--- config.mk ---
export PLATFORM = ihp-sg13g2
export DESIGN_NAME = mux16_merge_flat
export DESIGN_NICKNAME = d
export VERILOG_FILES = /design/src/rtl/mux16_merge_if.sv /design/src/rtl/mux16_merge.sv /design/src/flat_wrapper.sv
export SDC_FILE = /design/constraint.sdc
export NUM_CORES = 1
export LEC_CHECK = 0
export ABC_CLOCK_PERIOD_IN_PS = 3450
export BUFFER_PORTS_ARGS = -buffer_cell sg13g2_buf_2
export CAP_MARGIN = 40
export CORE_ASPECT_RATIO = 0.6
export CORE_MARGIN = 30
export CORE_UTILIZATION = 61
export DETAILED_ROUTE_END_ITERATION = 10
export GPL_ROUTABILITY_DRIVEN = 0
export HOLD_SLACK_MARGIN = 0.03
export PLACE_DENSITY = 0.85
export SYNTH_ARGS = -nofsm -noshare
export SYNTH_HDL_FRONTEND = slang
export SYNTH_SLANG_ARGS = --single-unit
--- constraint.sdc ---
create_clock -name clock -period 3.45 [get_ports clock]
set_clock_uncertainty 0.1 [all_clocks]
set_input_delay 0.69 -clock clock [delete_from_list [all_inputs] [get_ports clock]]
set_output_delay 0.69 -clock clock [all_outputs]
set_load 0.01 [all_outputs]
--- src/rtl/mux16_merge_if.sv ---
// mux16_merge_if: bundles the two source channels, the merged output stream and
// the status outputs of the 2-to-1 merging arbiter.
//   a_*/b_*    : source channels (data, valid, last in; ready out of the arbiter)
//   out_*      : merged stream (data, sel, last, valid out of the arbiter; ready in)
//   fifo_count : output FIFO occupancy
//   busy       : arbiter locked mid-packet
// modport slave  : arbiter side
// modport master : environment side (sources and sink)
interface mux16_merge_if #(
    parameter int unsigned WIDTH = 16,
    parameter int unsigned CNT_W = 3
);
    logic [WIDTH-1:0] a_data;
    logic             a_valid;
    logic             a_last;
    logic             a_ready;

    logic [WIDTH-1:0] b_data;
    logic             b_valid;
    logic             b_last;
    logic             b_ready;

    logic [WIDTH-1:0] out_data;
    logic             out_sel;
    logic             out_last;
    logic             out_valid;
    logic             out_ready;

    logic [CNT_W-1:0] fifo_count;
    logic             busy;

    modport slave (
        input  a_data, a_valid, a_last,
        output a_ready,
        input  b_data, b_valid, b_last,
        output b_ready,
        output out_data, out_sel, out_last, out_valid,
        input  out_ready,
        output fifo_count, busy
    );

    modport master (
        output a_data, a_valid, a_last,
        input  a_ready,
        output b_data, b_valid, b_last,
        input  b_ready,
        input  out_data, out_sel, out_last, out_valid,
        output out_ready,
        input  fifo_count, busy
    );
endinterface

--- src/rtl/mux16_merge.sv ---
// mux16_merge: round-robin, packet-locking 2-to-1 merge of two word streams
// into one tagged stream, decoupled from the sink by a small FIFO.
//   clock : rising-edge clock
//   reset : synchronous, active-high; discards buffered words and any lock
//   bus   : mux16_merge_if.slave
//           a_*/b_*    source channels, readies are combinational
//           out_*      head-of-FIFO word, zeroed while the FIFO is empty
//           fifo_count entries stored (0..DEPTH)
//           busy       arbiter locked inside a packet
module mux16_merge #(
    parameter int unsigned WIDTH = 16,
    parameter int unsigned DEPTH = 4,
    parameter int unsigned CNT_W = 3
) (
    input  logic           clock,
    input  logic           reset,
    mux16_merge_if.slave   bus
);

    localparam int unsigned PTR_W = (DEPTH > 1) ? $clog2(DEPTH) : 1;
    localparam int unsigned ENT_W = WIDTH + 2;

    typedef enum logic [1:0] {
        IDLE   = 2'd0,
        LOCK_A = 2'd1,
        LOCK_B = 2'd2
    } state_t;

    state_t           state;
    state_t           state_nxt;
    logic             last_grant;      // 0 = A, 1 = B
    logic             last_grant_nxt;

    logic [ENT_W-1:0] mem [DEPTH];
    logic [PTR_W-1:0] head;
    logic [PTR_W-1:0] tail;
    logic [CNT_W-1:0] count;

    logic             full;
    logic             a_rdy;
    logic             b_rdy;
    logic             push;
    logic             pop;
    logic             push_sel;
    logic             push_last;
    logic [WIDTH-1:0] push_data;
    logic             head_valid;
    logic [ENT_W-1:0] head_ent;

    // FIFO status; full blocks every source even when a pop coincides
    assign full       = (count == CNT_W'(DEPTH));
    assign head_valid = (count != '0);
    assign pop        = head_valid && bus.out_ready;

    // State register for the arbiter
    always_ff @(posedge clock) begin
        if (reset) begin
            state      <= IDLE;
            last_grant <= 1'b1;
        end else begin
            state      <= state_nxt;
            last_grant <= last_grant_nxt;
        end
    end

    // Grant, readies, push selection and next state
    always_comb begin
        state_nxt      = state;
        last_grant_nxt = last_grant;
        a_rdy          = 1'b0;
        b_rdy          = 1'b0;

        case (state)
            IDLE: begin
                if (bus.a_valid && bus.b_valid) begin
                    // tie: the channel that did not finish the previous packet wins
                    if (last_grant) a_rdy = !full;
                    else            b_rdy = !full;
                end else begin
                    a_rdy = bus.a_valid && !full;
                    b_rdy = bus.b_valid && !full;
                end
            end
            LOCK_A:  a_rdy = !full;
            LOCK_B:  b_rdy = !full;
            default: ;
        endcase

        // at most one ready is ever raised, so the sources are mutually exclusive
        push_sel  = b_rdy && bus.b_valid;
        push      = (a_rdy && bus.a_valid) || push_sel;
        push_last = push_sel ? bus.b_last : bus.a_last;
        push_data = push_sel ? bus.b_data : bus.a_data;

        if (push) begin
            if (push_last) begin
                state_nxt      = IDLE;
                last_grant_nxt = push_sel;
            end else begin
                state_nxt      = push_sel ? LOCK_B : LOCK_A;
            end
        end
    end

    // FIFO pointers and occupancy
    always_ff @(posedge clock) begin
        if (reset) begin
            head  <= '0;
            tail  <= '0;
            count <= '0;
        end else begin
            if (push) tail <= tail + PTR_W'(1);
            if (pop)  head <= head + PTR_W'(1);
            count <= count + CNT_W'(push) - CNT_W'(pop);
        end
    end

    // FIFO storage: entry = {sel, last, data}; no reset needed, pointers gate it
    always_ff @(posedge clock) begin
        if (push) mem[tail] <= {push_sel, push_last, push_data};
    end

    assign head_ent = mem[head];

    // Output side
    assign bus.a_ready    = a_rdy;
    assign bus.b_ready    = b_rdy;
    assign bus.out_valid  = head_valid;
    assign bus.out_data   = head_valid ? head_ent[WIDTH-1:0] : '0;
    assign bus.out_last   = head_valid & head_ent[WIDTH];
    assign bus.out_sel    = head_valid & head_ent[WIDTH+1];
    assign bus.fifo_count = count;
    assign bus.busy       = (state != IDLE);

endmodule

--- src/flat_wrapper.sv ---
// flat-port wrapper written by rule: the top's interface ports become plain ports
module mux16_merge_flat 
#(
    parameter int unsigned WIDTH = 16,
    parameter int unsigned DEPTH = 4,
    parameter int unsigned CNT_W = 3
)
  (clock, reset, bus_a_data, bus_a_valid, bus_a_last, bus_a_ready, bus_b_data, bus_b_valid, bus_b_last, bus_b_ready, bus_out_data, bus_out_sel, bus_out_last, bus_out_valid, bus_out_ready, bus_fifo_count, bus_busy);
  mux16_merge_if #(.WIDTH(WIDTH), .CNT_W(CNT_W)) bus_i ();
  input  logic clock;
  input  logic reset;
  input wire logic [$bits(bus_i.a_data)-1:0] bus_a_data;
  input wire logic [$bits(bus_i.a_valid)-1:0] bus_a_valid;
  input wire logic [$bits(bus_i.a_last)-1:0] bus_a_last;
  output wire logic [$bits(bus_i.a_ready)-1:0] bus_a_ready;
  input wire logic [$bits(bus_i.b_data)-1:0] bus_b_data;
  input wire logic [$bits(bus_i.b_valid)-1:0] bus_b_valid;
  input wire logic [$bits(bus_i.b_last)-1:0] bus_b_last;
  output wire logic [$bits(bus_i.b_ready)-1:0] bus_b_ready;
  output wire logic [$bits(bus_i.out_data)-1:0] bus_out_data;
  output wire logic [$bits(bus_i.out_sel)-1:0] bus_out_sel;
  output wire logic [$bits(bus_i.out_last)-1:0] bus_out_last;
  output wire logic [$bits(bus_i.out_valid)-1:0] bus_out_valid;
  input wire logic [$bits(bus_i.out_ready)-1:0] bus_out_ready;
  output wire logic [$bits(bus_i.fifo_count)-1:0] bus_fifo_count;
  output wire logic [$bits(bus_i.busy)-1:0] bus_busy;
  assign bus_i.a_data = bus_a_data;
  assign bus_i.a_valid = bus_a_valid;
  assign bus_i.a_last = bus_a_last;
  assign bus_a_ready = bus_i.a_ready;
  assign bus_i.b_data = bus_b_data;
  assign bus_i.b_valid = bus_b_valid;
  assign bus_i.b_last = bus_b_last;
  assign bus_b_ready = bus_i.b_ready;
  assign bus_out_data = bus_i.out_data;
  assign bus_out_sel = bus_i.out_sel;
  assign bus_out_last = bus_i.out_last;
  assign bus_out_valid = bus_i.out_valid;
  assign bus_i.out_ready = bus_out_ready;
  assign bus_fifo_count = bus_i.fifo_count;
  assign bus_busy = bus_i.busy;
  mux16_merge #(.WIDTH(WIDTH), .DEPTH(DEPTH), .CNT_W(CNT_W)) u_core (.clock(clock), .reset(reset), .bus(bus_i));
endmodule
==> tab_implementation.tex, run 1 <==
\begin{tabular}{lr}
\hline
Metric & Value \\
\hline
\multicolumn{2}{l}{\textbf{Critical path}} \\
Worst reg2reg path endpoint & u\_core.mem[1][9] \\
Buf+Inv Stages, Crit Path & 2 \\
Ordered list of cells on the worst path & buf\_1 > mux4\_1 > and2\_1 > buf\_2 \\
Max incr delay on CP & slightly above 0.4 ns \\
WP data arrival & about 1.6 ns \\
Kind of launch point of the worst setup path & flip-flop \\
Worst path depth & 4 \\
Number of cell instances on the worst register-to-register path & 5 \\
Type of destination of the critical path & output port \\
Worst setup path category & reg2out \\
Beginning of the worst register-to-register path & u\_core.state[0] \\
Slack of the worst reg-to-reg path & 1.75 ns \\
Slowest library cell on the worst path & buf\_1 \\
Cell family with most CP delay & buffers and inverters \\
Required time worst endpoint & roughly 2.7 ns \\
Worst-path fanout max & 8 \\
\multicolumn{2}{l}{\textbf{Logic synthesis}} \\
Yosys top cell area share & 0.5348 \\
Largest cells by area after synthesis & dfrbpq\_1, mux2\_1, mux4\_1, mux2\_2, and2\_1 \\
Post-synthesis register bit count & 84 \\
Cell Area, Synth & a little under 8000 µm² \\
Warning count from the yosys run & 1 \\
Sequential cell area fraction in the yosys report & 0.5348 \\
Netlist cell types & 35 \\
Syn\_area\_per\_cell & between 20 and 30 µm² \\
Synth Instances & a little over 300 \\
Biggest area consumer among synthesized cells & dfrbpq\_1 \\
\multicolumn{2}{l}{\textbf{CTS}} \\
Clock sinks & 84 \\
Number of buffers inserted by hold repair at cts & 0 \\
TritonCTS buffer count & 17 \\
Number of setup buffers added after CTS & 0 \\
Level count of the clock H-tree & 4 \\
Cts repair resizes & 0 \\
Clk Latency, worst-skew pair & 0.29 ns \\
Clock tree from TritonCTS & built \\
Clock slew seen by the registers of the worst setup and hold paths & roughly 0.030 ns \\
Maximum count of clock buffers along a single path & 2 \\
Root buffer selected by CTS & buf\_8 \\
\multicolumn{2}{l}{\textbf{GRT}} \\
Via count of the first global-routing pass & roughly 3.0k \\
Wire length of the first global-routing pass & between 20 and 25 mm \\
Initial antenna violation count & 0 \\
Remaining global-route overflow & 0 \\
Overall fraction of global-route tracks in use & 0.06598 \\
Largest net degree at the start of global routing & 17 \\
\multicolumn{2}{l}{\textbf{STA}} \\
Final-report hold violation count & 0 \\
Post-route fraction of the period consumed by the critical path & 0.6963 \\
Final setup margin & between 1 and 1.5 ns \\
Worst Max-Slew Pin Slew & 0.4163 ns \\
Final setup violating endpoints & 0 \\
Peak Freq & about 420 MHz \\
Slew Limit Fails & 0 \\
RSZ-0062 raised after global routing & no \\
Worst slew margin relative to its limit & 0.8340 \\
Fin Setup TNS & 0 ns \\
Period minus WS final & between 2 and 2.5 ns \\
Number of max-fanout violations in the final report & 1 \\
\multicolumn{2}{l}{\textbf{Hold path}} \\
Worst min-delay path category & reg2reg \\
Launch instance of the worst min-delay path & u\_core.mem[3][12] \\
Hold path depth & 1 \\
Destination of the worst hold path & u\_core.mem[3][12] \\
\multicolumn{2}{l}{\textbf{Layout}} \\
Antenna diode instance count & 0 \\
Area growth, synth to finish & 23.25\% \\
Final design area excluding fillers & about 9500 µm² \\
Number of inserted filler cells in the final layout & 444 \\
Proportion of layout cells with a drive suffix above 1 & 0.1925 \\
Commonest cells after routing, fill and taps aside & dfrbpq\_1, tiehi, mux2\_1, buf\_2, buf\_1 \\
Net total in the final layout & 512 \\
\multicolumn{2}{l}{\textbf{Routing}} \\
Detailed Route Iter0 Violations & 184 \\
Routed WL per cell & roughly 30 µm \\
Via count normalized by instance count & around 5.7 \\
Drt drc & 0 \\
Total number of vias & between 2k and 3k \\
Number of nets with antenna violations after detailed routing & 0 \\
DRT Wirelength & around 15 mm \\
Count of TritonRoute iterations in the first routing pass & 4 \\
\multicolumn{2}{l}{\textbf{Die}} \\
Placeable Area & 12020 µm² \\
Num ports & 64 \\
Overall die area & 30130 µm² \\
Count of inserted tapcells & 0 \\
Starting utilization of the core area & 0.6404 \\
Die X & just over 200 µm \\
Rows & 22 \\
Overall die height & roughly 150 µm \\
\multicolumn{2}{l}{\textbf{Pwr}} \\
Portion of total power attributed to sequential cells & 0.553 \\
Peak supply drop & $\sim$0.0052 V \\
Total design power & between 3000 and 4000 µW \\
Fraction of power spent switching nets & 0.1882 \\
Cell internal power dissipation & 2878 µW \\
Power per unit of standard cell area & 373.9 nW/µm² \\
Net switching power & about 670 µW \\
Lkg Pwr & between 0.2 and 0.25 µW \\
Part of the power in the clock network & 0.288 \\
Share of total power in combinational logic & 0.159 \\
\multicolumn{2}{l}{\textbf{Placement}} \\
Detailed-placement wirelength estimate & 11.21 mm \\
Post-placement cell area & between 8000 and 9000 µm² \\
Worst slack after detailed placement & around 1.3 ns \\
Quantity of I/O buffers inserted on ports & 63 \\
\multicolumn{2}{l}{\textbf{Run}} \\
Max-capacitance violation count & 0 \\
\multicolumn{2}{l}{\textbf{Outcome}} \\
Violations in the final reports & fanout limit \\
Run status & complete, but fails checks \\
\hline
\end{tabular}
[worst max path at each step]
stage / from / end / slack, ns
global placement: bus_a_valid / u_core.mem[0][9] / 1.27
CTS: flip-flop / bus_out_data[3] / 1.02
global route: flip-flop / bus_out_data[3] / 0.97
detailed placement: bus_a_valid / u_core.mem[1][9] / 1.26
finish: flip-flop / bus_out_data[7] / 1.05
floorplan: bus_a_valid / bus_b_ready / 1.73
[cells by family (layout without fill, tap and decap cells)]
| family | after synthesis | in the layout | share of synthesized area |
|---|---|---|---|
| AND/OR/NAND/NOR | 59 | 59 | 0.07121 |
| AO/OA/AOI/OAI | 23 | 23 | 0.03041 |
| buffers and inverters | 28 | 122 | 0.05329 |
| multiplexers | 108 | 108 | 0.3037 |
| XOR/XNOR | 3 | 3 | 0.005659 |
| other | 1 | 84 | 0.0009432 |
| flip-flops | 84 | 84 | 0.5348 |
[power by group through the flow]
stage | logic [µW] | registers (µW) | clock network, µW
2_1_floorplan | 461 | 1910 | 0
5_1_grt | 612 | 1990 | 1070
3_3_place_gp | 543 | 1960 | 0
3_5_place_dp | 561 | 1970 | 0
6_report | 563 | 1960 | 1020
4_1_cts | 569 | 1960 | 1030
[cells in the mapped netlist, drive strengths merged]
| master | n |
|---|---|
| a21o | 2 |
| a21oi | 12 |
| a221oi | 3 |
| a22oi | 1 |
| and2 | 20 |
| and4 | 1 |
| buf | 24 |
| dfrbpq | 84 |
| inv | 4 |
| mux2 | 90 |
| mux4 | 18 |
| nand2 | 6 |
| nand2b | 6 |
| nand3 | 4 |
| nand3b | 1 |
| nand4 | 1 |
| nor2 | 6 |
| nor2b | 4 |
| nor3 | 3 |
| nor4 | 2 |
| o21ai | 5 |
| or2 | 3 |
| or3 | 1 |
| or4 | 1 |
| tiehi | 1 |
| xnor2 | 1 |
| xor2 | 2 |
[through the flow]
step	hold slack, ns	std cells	util
finish	0.2162	483	0.7893
global route	0.2215	483	0.7893
CTS	0.2194	483	0.7893
detailed placement	0.2093	454	0.7215
global placement	0.2087	454	0.7215
floorplan	0.1987	389	-
[state kept, by name, summed over array words and instances (netlist names), named ones only]
register	cells
u_core.mem	72
u_core.bus.fifo_count	3
u_core.head	2
u_core.state	2
u_core.tail	2
u_core.last_grant	1
[layer usage]
metal,wire (µm),GRT usage,vias up
Metal1,-,-,1454
Metal5,0,0,-
Metal2,7713,0.1618,1246
Metal4,367,0.0002924,0
Metal3,6434,0.1077,73
[worst reg2reg max path, stage delays in order, from the launching register on]
cell	delay, ns
dfrbpq_1	0.21
nand2b_1	0.16
a22oi_1	0.22
nand3_1	0.41
buf_1	0.29
mux2_1	0.19
[final cells by class]
type | count | area, µm² | share of cell area
Clock inverter | 12 | 65.32 | 0.006887
Timing Repair Buffer | 89 | 760.2 | 0.08016
Multi-Input combinational cell | 193 | 3163 | 0.3335
Inverter | 4 | 21.77 | 0.002296
Clock buffer | 17 | 749.3 | 0.07901
Tie cell | 84 | 609.6 | 0.06428
Sequential cell | 84 | 4115 | 0.4339
Power figures use the tool's default switching activity.
==> run 2: changes to the inputs <==
--- a/config.mk
+++ b/config.mk
@@ -5,16 +5,17 @@
 export SDC_FILE = /design/constraint.sdc
 export NUM_CORES = 1
 export LEC_CHECK = 0
-export ABC_CLOCK_PERIOD_IN_PS = 3450
+export ABC_AREA = 1
+export ABC_CLOCK_PERIOD_IN_PS = 2450
 export BUFFER_PORTS_ARGS = -buffer_cell sg13g2_buf_2
 export CAP_MARGIN = 40
 export CORE_ASPECT_RATIO = 0.6
 export CORE_MARGIN = 30
-export CORE_UTILIZATION = 61
+export CORE_UTILIZATION = 57
 export DETAILED_ROUTE_END_ITERATION = 10
 export GPL_ROUTABILITY_DRIVEN = 0
 export HOLD_SLACK_MARGIN = 0.03
-export PLACE_DENSITY = 0.85
+export PLACE_DENSITY = 0.8
 export SYNTH_ARGS = -nofsm -noshare
 export SYNTH_HDL_FRONTEND = slang
 export SYNTH_SLANG_ARGS = --single-unit
==> constraint.sdc (replaced) <==
create_clock -name clock -period 2.45 [get_ports clock]
set_clock_uncertainty 0.1 [all_clocks]
set_input_delay 0.49 -clock clock [delete_from_list [all_inputs] [get_ports clock]]
set_output_delay 0.49 -clock clock [all_outputs]
set_load 0.01 [all_outputs]
==> run 2 against run 1 <==
Synthesized cell count is 63% higher; via count grew 36%; clock power up 41%; the run still ends with fanout limit unresolved.
==> tab_implementation.tex, run 2 <==
\begin{tabular}{lr}
\hline
Metric & Value \\
\hline
\multicolumn{2}{l}{\textbf{Routing}} \\
DRT Wirelength & 15.91 mm (+9.6\%) \\
Detailed Route Iter0 Violations & 248 (+35\%) \\
Routed length on Metal2 & 8.579 mm (+11\%) \\
Count of TritonRoute iterations in the first routing pass & 4 (unchanged) \\
Via count normalized by instance count & 5.488 (-4.4\%) \\
Number of nets with antenna violations after detailed routing & 0 (unchanged) \\
Routed WL per cell & 23.16 µm (-23\%) \\
Routed length on Metal3 & 6.763 mm (+5.1\%) \\
Routed length on Metal4 & 550 µm (+50\%) \\
Total number of vias & 3770 (+36\%) \\
Drt drc & 0 (unchanged) \\
\multicolumn{2}{l}{\textbf{Logic synthesis}} \\
Prevailing post-synth register cell & dfrbpq\_1 \\
Cell types with the highest counts after synthesis & dfrbpq\_1, a21oi\_1, o21ai\_1, nand2\_1, nor2\_1 \\
Biggest area consumer among synthesized cells & dfrbpq\_1 \\
Cell Area, Synth & 7704 µm² (+0.12\%) \\
Synth Instances & 499 (+63\%) \\
Post-synthesis register bit count & 84 (unchanged) \\
Largest cells by area after synthesis & dfrbpq\_1, a21oi\_1, o21ai\_1, nand2\_1, nand2b\_1 \\
Most common cell in the synthesized netlist & dfrbpq\_1 \\
Warning count from the yosys run & 1 (unchanged) \\
Sequential cell area fraction in the yosys report & 0.5341 (-0.0006324) \\
Netlist cell types & 24 (-31\%) \\
Yosys top cell area share & 0.5341 (-0.0006324) \\
Syn\_area\_per\_cell & 15.44 µm² (-39\%) \\
\multicolumn{2}{l}{\textbf{STA}} \\
Final-report hold violation count & 0 (unchanged) \\
Final setup violating endpoints & 0 (unchanged) \\
Slew Limit Fails & 0 (unchanged) \\
Worst slew margin relative to its limit & 0.8736 (+0.03960) \\
Final Hold Slack & 0.1869 ns (-0.02927 ns) \\
Fin Setup TNS & 0 ns (unchanged) \\
Peak Freq & a little under 500 MHz \\
Period minus WS final & approximately 2.1 ns \\
Number of max-fanout violations in the final report & 1 (unchanged) \\
RSZ-0062 raised after global routing & no \\
Worst Max-Slew Pin Slew & 0.3170 ns (-0.09929 ns) \\
Post-route fraction of the period consumed by the critical path & 0.8450 \\
\multicolumn{2}{l}{\textbf{CTS}} \\
Number of setup buffers added after CTS & 0 (unchanged) \\
Clock sinks & 84 (unchanged) \\
Maximum count of clock buffers along a single path & 2 (unchanged) \\
Number of buffers inserted by hold repair at cts & 0 (unchanged) \\
Clock slew seen by the registers of the worst setup and hold paths & 0.03 ns (about the same) \\
Root buffer selected by CTS & buf\_8 \\
Clk Latency, worst-skew pair & 0.29 ns (about the same) \\
Cts repair resizes & 0 (unchanged) \\
Level count of the clock H-tree & 4 (unchanged) \\
Clock tree from TritonCTS & built \\
TritonCTS buffer count & 17 (unchanged) \\
\multicolumn{2}{l}{\textbf{Critical path}} \\
Slowest library cell on the worst path & dfrbpq\_1 \\
Kind of launch point of the worst setup path & flip-flop \\
WP data arrival & 1.48 ns (-0.13 ns) \\
Max incr delay on CP & 0.28 ns (-0.13 ns) \\
Slack of the worst reg-to-reg path & 0.76 ns (-0.99 ns) \\
Number of cell instances on the worst register-to-register path & 11 (+6) \\
Worst setup path category & reg2out \\
Type of destination of the critical path & output port \\
Ordered list of cells on the worst path & buf\_1 > buf\_2 > buf\_1 > nor2b\_1 > a21oi\_1 > nand2b\_1 > a21oi\_1 > buf\_2 \\
Required time worst endpoint & 1.86 ns (-0.80 ns) \\
Worst-path fanout max & 8 (unchanged) \\
Worst reg2reg path endpoint & u\_core.mem[0][7] \\
Beginning of the worst register-to-register path & u\_core.bus.fifo\_count[1] \\
\multicolumn{2}{l}{\textbf{Layout}} \\
Number of inserted filler cells in the final layout & 582 (+31\%) \\
Commonest cells after routing, fill and taps aside & dfrbpq\_1, tiehi, a21oi\_1, o21ai\_1, buf\_2 \\
Net total in the final layout & 716 (+40\%) \\
Area growth, synth to finish & 25.58\% \\
Largest register by flop count & u\_core.mem \\
Antenna diode instance count & 0 (unchanged) \\
Core Util, Final & 0.7430 (-0.04631) \\
Max FFs per register & 72 (unchanged) \\
Proportion of layout cells with a drive suffix above 1 & 0.1470 (-0.04553) \\
\multicolumn{2}{l}{\textbf{Hold path}} \\
Hold path depth & 2 (+1) \\
Worst min-delay path category & reg2reg \\
Destination of the worst hold path & u\_core.mem[2][4] \\
Launch instance of the worst min-delay path & u\_core.mem[2][4] \\
\multicolumn{2}{l}{\textbf{GRT}} \\
GR Util Metal2 & 0.1744 (+0.01254) \\
Largest net degree at the start of global routing & 17 (unchanged) \\
Wire length of the first global-routing pass & 24.72 mm (+13\%) \\
Overall fraction of global-route tracks in use & 0.06814 (+0.002160) \\
Global routing usage on Metal4 & 0 (-0.0002924) \\
Metal3 Usage GRT & 0.1069 (-0.0008620) \\
Remaining global-route overflow & 0 (unchanged) \\
Initial antenna violation count & 0 (unchanged) \\
Busiest layer in global routing & Metal2 \\
Via count of the first global-routing pass & 3865 (+27\%) \\
\multicolumn{2}{l}{\textbf{Placement}} \\
Detailed-placement wirelength estimate & 12.22 mm (+9.0\%) \\
Quantity of I/O buffers inserted on ports & 63 (unchanged) \\
\multicolumn{2}{l}{\textbf{Die}} \\
Die X & 210.1 µm (+2.5\%) \\
Starting utilization of the core area & 0.5917 (-0.04875) \\
Num ports & 64 (unchanged) \\
Placeable Area & 13020 µm² (+8.4\%) \\
Count of inserted tapcells & 0 (unchanged) \\
Overall die area & 31520 µm² (+4.6\%) \\
Rows & 23 (+4.5\%) \\
Overall die height & 150.1 µm (+2.1\%) \\
\multicolumn{2}{l}{\textbf{Outcome}} \\
Run status & complete, but fails checks \\
Violations in the final reports & fanout limit \\
\multicolumn{2}{l}{\textbf{Pwr}} \\
Lkg Pwr & 0.2733 µW (+16\%) \\
Peak supply drop & 0.006893 V (+34\%) \\
Power per unit of standard cell area & 571.6 nW/µm² (+53\%) \\
\multicolumn{2}{l}{\textbf{Run}} \\
Max-capacitance violation count & 0 (unchanged) \\
\hline
\end{tabular}
==> run 2: cell count changes in the layout (fill, tap and decap cells not counted), moves of 18 or more <==
cell and delta:
nand2_1 +53, nor2_1 +36, nand2b_1 +28, a21oi_1 +68, mux4_1 -18, mux2_1 -80
and2_1 -18, inv_1 +32, o21ai_1 +73
==> run 2: layout make-up <==
cell class                      count  area [µm²]  area share
Clock buffer                       17       749.3     0.07746
Clock inverter                     12       65.32    0.006752
Inverter                           38       210.5     0.02176
Multi-Input combinational cell    343        3010      0.3111
Sequential cell                    84        4115      0.4254
Tie cell                           84       609.6     0.06302
Timing Repair Buffer              109       914.5     0.09452
==> run 2: report_power, final <==
| group | internal (µW) | switching, µW |
|---|---|---|
| registers | 2610 | 206 |
| logic | 532 | 740 |
| clock network | 991 | 453 |
==> run 2: critical path, delay by kind of cell, from the launching register on <==
| kind | cells | cell delay, ns |
|---|---|---|
| AO/OA/AOI/OAI | 2 | 0.14 |
| buffers and inverters | 4 | 0.63 |
| flip-flops | 1 | 0.28 |
| AND/OR/NAND/NOR | 2 | 0.14 |
==> run 2: logic make-up (layout without fill, tap and decap cells) <==
family	count (synthesis)	in the layout	share of synthesized area
AO/OA/AOI/OAI	169	169	0.2063
XOR/XNOR	1	1	0.001884
buffers and inverters	71	176	0.07419
flip-flops	84	84	0.5341
other	1	84	0.0009421
AND/OR/NAND/NOR	173	173	0.1825
==> run 2: metal layers <==
metal   up-vias  part of all wire
Metal1     1984                 -
Metal2     1690              0.54
Metal3       94              0.43
Metal4        2             0.035
Metal5        -            0.0011
==> run 2: how the worst max path moves through the flow <==
stage | start | end | slack (ns) | depth (start not counted)
CTS | flip-flop | bus_out_data[4] | 0.37 | 8
detailed placement | bus_b_valid | u_core.mem[0][3] | 0.49 | 9
floorplan | bus_b_valid | u_core.mem[1][16] | 0.96 | 9
finish | flip-flop | bus_out_data[4] | 0.38 | 8
global placement | bus_a_valid | u_core.mem[3][7] | 0.54 | 10
global route | flip-flop | bus_out_data[4] | 0.22 | 8
==> run 2: metrics by stage <==
| stage | cells | setup slack, ns | power [µW] | instance area (µm²) |
|---|---|---|---|---|
| final | 687 | 0.3796 | 5530 | 9674 |
| after global routing | 687 | 0.2180 | 5795 | 9674 |
| after CTS | 687 | 0.3683 | 5558 | 9674 |
| after detailed placement | 658 | 0.4915 | 4090 | 8860 |
| after global placement | 658 | 0.5408 | 4016 | 8860 |
| after floorplan | 582 | 0.9552 | 3614 | 8306 |
==> run 3: changes to the inputs <==
--- a/config.mk
+++ b/config.mk
@@ -6,16 +6,16 @@
 export NUM_CORES = 1
 export LEC_CHECK = 0
 export ABC_AREA = 1
-export ABC_CLOCK_PERIOD_IN_PS = 2450
+export ABC_CLOCK_PERIOD_IN_PS = 1900
 export BUFFER_PORTS_ARGS = -buffer_cell sg13g2_buf_2
 export CAP_MARGIN = 40
 export CORE_ASPECT_RATIO = 0.6
 export CORE_MARGIN = 30
-export CORE_UTILIZATION = 57
+export CORE_UTILIZATION = 52
 export DETAILED_ROUTE_END_ITERATION = 10
 export GPL_ROUTABILITY_DRIVEN = 0
 export HOLD_SLACK_MARGIN = 0.03
-export PLACE_DENSITY = 0.8
+export PLACE_DENSITY = 0.77
 export SYNTH_ARGS = -nofsm -noshare
 export SYNTH_HDL_FRONTEND = slang
 export SYNTH_SLANG_ARGS = --single-unit
==> constraint.sdc (replaced) <==
create_clock -name clock -period 1.9 [get_ports clock]
set_clock_uncertainty 0.1 [all_clocks]
set_input_delay 0.38 -clock clock [delete_from_list [all_inputs] [get_ports clock]]
set_output_delay 0.38 -clock clock [all_outputs]
set_load 0.01 [all_outputs]
==> run 3 against run 2 <==
The flow still finishes with violations (fanout limit); global-route usage is 0.47 points lower; first-iteration DRC count is 8.1% lower; count of clock-buffer cells in the layout unchanged; total power up 29%; sequential power is 29% higher; final cell count rose by 1.3%; register-to-register slack lost 0.51 ns; worst setup slack lost 0.23 ns; sequential share of layout area fell by 0.50 points; non-clock buffer count increased by 9; via count grew 0.88%; utilization decreased by 5.3 points; critical path type unchanged; highest routed layer unchanged.
==> tab_implementation.tex, run 3 (synthesized netlist as in run 2, its figures left out) <==
\begin{tabular}{lr}
\hline
Metric & Value \\
\hline
\multicolumn{2}{l}{\textbf{STA}} \\
Final-report hold violation count & 0 (unchanged) \\
Final setup margin & 0.1498 ns (-0.2298 ns) \\
Worst slew margin relative to its limit & 0.8815 (+0.007890) \\
Peak Freq & about 570 MHz \\
RSZ-0062 raised after global routing & no \\
Final setup violating endpoints & 0 (unchanged) \\
Number of max-fanout violations in the final report & 1 (unchanged) \\
Fin Setup TNS & 0 ns (unchanged) \\
Period minus WS final & between 1.5 and 2 ns \\
Worst Max-Slew Pin Slew & 0.2972 ns (-0.01978 ns) \\
Post-route fraction of the period consumed by the critical path & 0.9211 \\
Slew Limit Fails & 0 (unchanged) \\
\multicolumn{2}{l}{\textbf{Die}} \\
Starting utilization of the core area & 0.5427 (-0.04901) \\
Overall die height & 154.3 µm (+2.8\%) \\
Rows & 24 (+4.3\%) \\
Die X & 217.1 µm (+3.4\%) \\
Placeable Area & 14200 µm² (+9.0\%) \\
Overall die area & 33500 µm² (+6.3\%) \\
Num ports & 64 (unchanged) \\
Count of inserted tapcells & 0 (unchanged) \\
\multicolumn{2}{l}{\textbf{Routing}} \\
Detailed Route Iter0 Violations & 228 (-8.1\%) \\
Number of nets with antenna violations after detailed routing & 0 (unchanged) \\
Total number of vias & 3803 (+0.88\%) \\
Routed length on Metal3 & 6.811 mm (+0.71\%) \\
Routed length on Metal2 & 8.720 mm (+1.6\%) \\
Routed length on Metal4 & 365 µm (-34\%) \\
Highest metal layer used by the detailed router & Metal5 \\
Count of TritonRoute iterations in the first routing pass & 4 (unchanged) \\
DRT Wirelength & 15.91 mm (about the same) \\
Routed WL per cell & 22.86 µm (-1.3\%) \\
Via count normalized by instance count & 5.464 (-0.43\%) \\
Drt drc & 0 (unchanged) \\
\multicolumn{2}{l}{\textbf{CTS}} \\
Maximum count of clock buffers along a single path & 2 (unchanged) \\
Clock sinks & 84 (unchanged) \\
TritonCTS buffer count & 17 (unchanged) \\
Clock slew seen by the registers of the worst setup and hold paths & 0.03 ns (about the same) \\
Cts repair resizes & 0 (unchanged) \\
Level count of the clock H-tree & 4 (unchanged) \\
Clk Latency, worst-skew pair & 0.30 ns (about the same) \\
Number of buffers inserted by hold repair at cts & 0 (unchanged) \\
Clock tree from TritonCTS & built \\
Number of setup buffers added after CTS & 0 (unchanged) \\
Root buffer selected by CTS & buf\_8 \\
\multicolumn{2}{l}{\textbf{Pwr}} \\
Net switching power & 1798 µW (+29\%) \\
Power per unit of standard cell area & 729.8 nW/µm² (+28\%) \\
Cell internal power dissipation & 5347 µW (+29\%) \\
Share of total power in combinational logic & 0.233 (+0.003) \\
Fraction of power spent switching nets & 0.2516 (-0.001339) \\
Peak supply drop & 0.008381 V (+22\%) \\
Part of the power in the clock network & 0.260 (about the same) \\
Lkg Pwr & 0.3361 µW (+23\%) \\
Portion of total power attributed to sequential cells & 0.506 (-0.003) \\
\multicolumn{2}{l}{\textbf{Layout}} \\
Largest register by flop count & u\_core.mem \\
Commonest cells after routing, fill and taps aside & dfrbpq\_1, tiehi, a21oi\_1, o21ai\_1, buf\_2 \\
Net total in the final layout & 725 (+1.3\%) \\
Filler-free cell count of the finished design & 696 (+1.3\%) \\
Antenna diode instance count & 0 (unchanged) \\
Core Util, Final & 0.6897 (-0.05336) \\
Max FFs per register & 72 (unchanged) \\
Proportion of layout cells with a drive suffix above 1 & 0.1494 (+0.002409) \\
Area growth, synth to finish & 27.08\% \\
\multicolumn{2}{l}{\textbf{GRT}} \\
Initial antenna violation count & 0 (unchanged) \\
Via count of the first global-routing pass & 3818 (-1.2\%) \\
Largest net degree at the start of global routing & 17 (unchanged) \\
Overall fraction of global-route tracks in use & 0.06343 (-0.004709) \\
Remaining global-route overflow & 0 (unchanged) \\
Wire length of the first global-routing pass & 24.72 mm (unchanged) \\
\multicolumn{2}{l}{\textbf{Critical path}} \\
Type of destination of the critical path & output port \\
Ordered list of cells on the worst path & buf\_1 > buf\_1 > nand2b\_1 > a21oi\_1 > buf\_2 \\
Most used cell along the critical path & buf\_1 \\
Required time worst endpoint & 1.42 ns (-0.44 ns) \\
Worst setup path category & reg2out \\
Buf+Inv Stages, Crit Path & 3 (-1) \\
WP data arrival & 1.27 ns (-0.21 ns) \\
Worst-path fanout max & 7 (-1) \\
Cell family with most CP delay & buffers and inverters \\
Kind of launch point of the worst setup path & flip-flop \\
Slowest library cell on the worst path & dfrbpq\_1 \\
Max incr delay on CP & 0.25 ns (-0.03 ns) \\
Slack of the worst reg-to-reg path & 0.25 ns (-0.51 ns) \\
\multicolumn{2}{l}{\textbf{Run}} \\
Max-capacitance violation count & 0 (unchanged) \\
\multicolumn{2}{l}{\textbf{Outcome}} \\
Violations in the final reports & fanout limit \\
Run status & complete, but fails checks \\
\multicolumn{2}{l}{\textbf{Placement}} \\
Number of placed instances with taps included & 667 (+1.4\%) \\
Worst slack after detailed placement & 0.09425 ns (-0.3973 ns) \\
Detailed-placement wirelength estimate & 12.58 mm (+3.0\%) \\
Quantity of I/O buffers inserted on ports & 63 (unchanged) \\
\multicolumn{2}{l}{\textbf{Hold path}} \\
Worst min-delay path category & in2reg \\
\hline
\end{tabular}
run 3: final timing paths:
check / to / cells after the start / startpoint
max: bus_out_data[3] / 5 / flip-flop
min: u_core.bus.fifo_count[1] / 2 / reset
max reg2reg: u_core.mem[2][12] / 10 / u_core.bus.fifo_count[1]
min reg2reg: u_core.mem[2][4] / 2 / u_core.mem[2][4]
run 3: area by class of cell:
class                      count  area, µm²
inverter                      38      210.5
fill                         703       4405
tie                           84      609.6
clock inverter                12      65.32
clock buffer                  17      749.3
multi-input combinational    343       3010
sequential                    84       4115
timing repair buffer         118       1031
run 3: routing by layer:
| layer | vias to the layer above | GRT usage |
|---|---|---|
| Metal3 | 78 | 0.09924 |
| Metal2 | 1718 | 0.1614 |
| Metal5 | - | 0 |
| Metal4 | 2 | 0.0002605 |
| Metal1 | 2005 | - |
run 3: power by group through the flow:
stage               Sequential [µW]  Combinational, µW  Clock [µW]
floorplan                      3550               1110           0
global placement               3620               1600           0
detailed placement             3640               1660           0
CTS                            3620               1680        1880
global route                   3670               1870        1950
finish                         3620               1670        1860
run 3: metrics by stage:
step           hold slack [ns]  area (µm²)  power (µW)
6_report                0.1081        9791        7145
5_1_grt                0.08524        9791        7483
4_1_cts                0.09203        9791        7183
3_5_place_dp            0.1785        8976        5298
3_3_place_gp            0.1775        8976        5213
2_1_floorplan           0.1655        8306        4660
run 3: worst register-to-register path, delay by kind of cell, from the launching register on:
kind	cells	stage delay, ns
simple gates	5	0.67
compound gates	2	0.17
buf+inv	3	0.33
flops	1	0.23
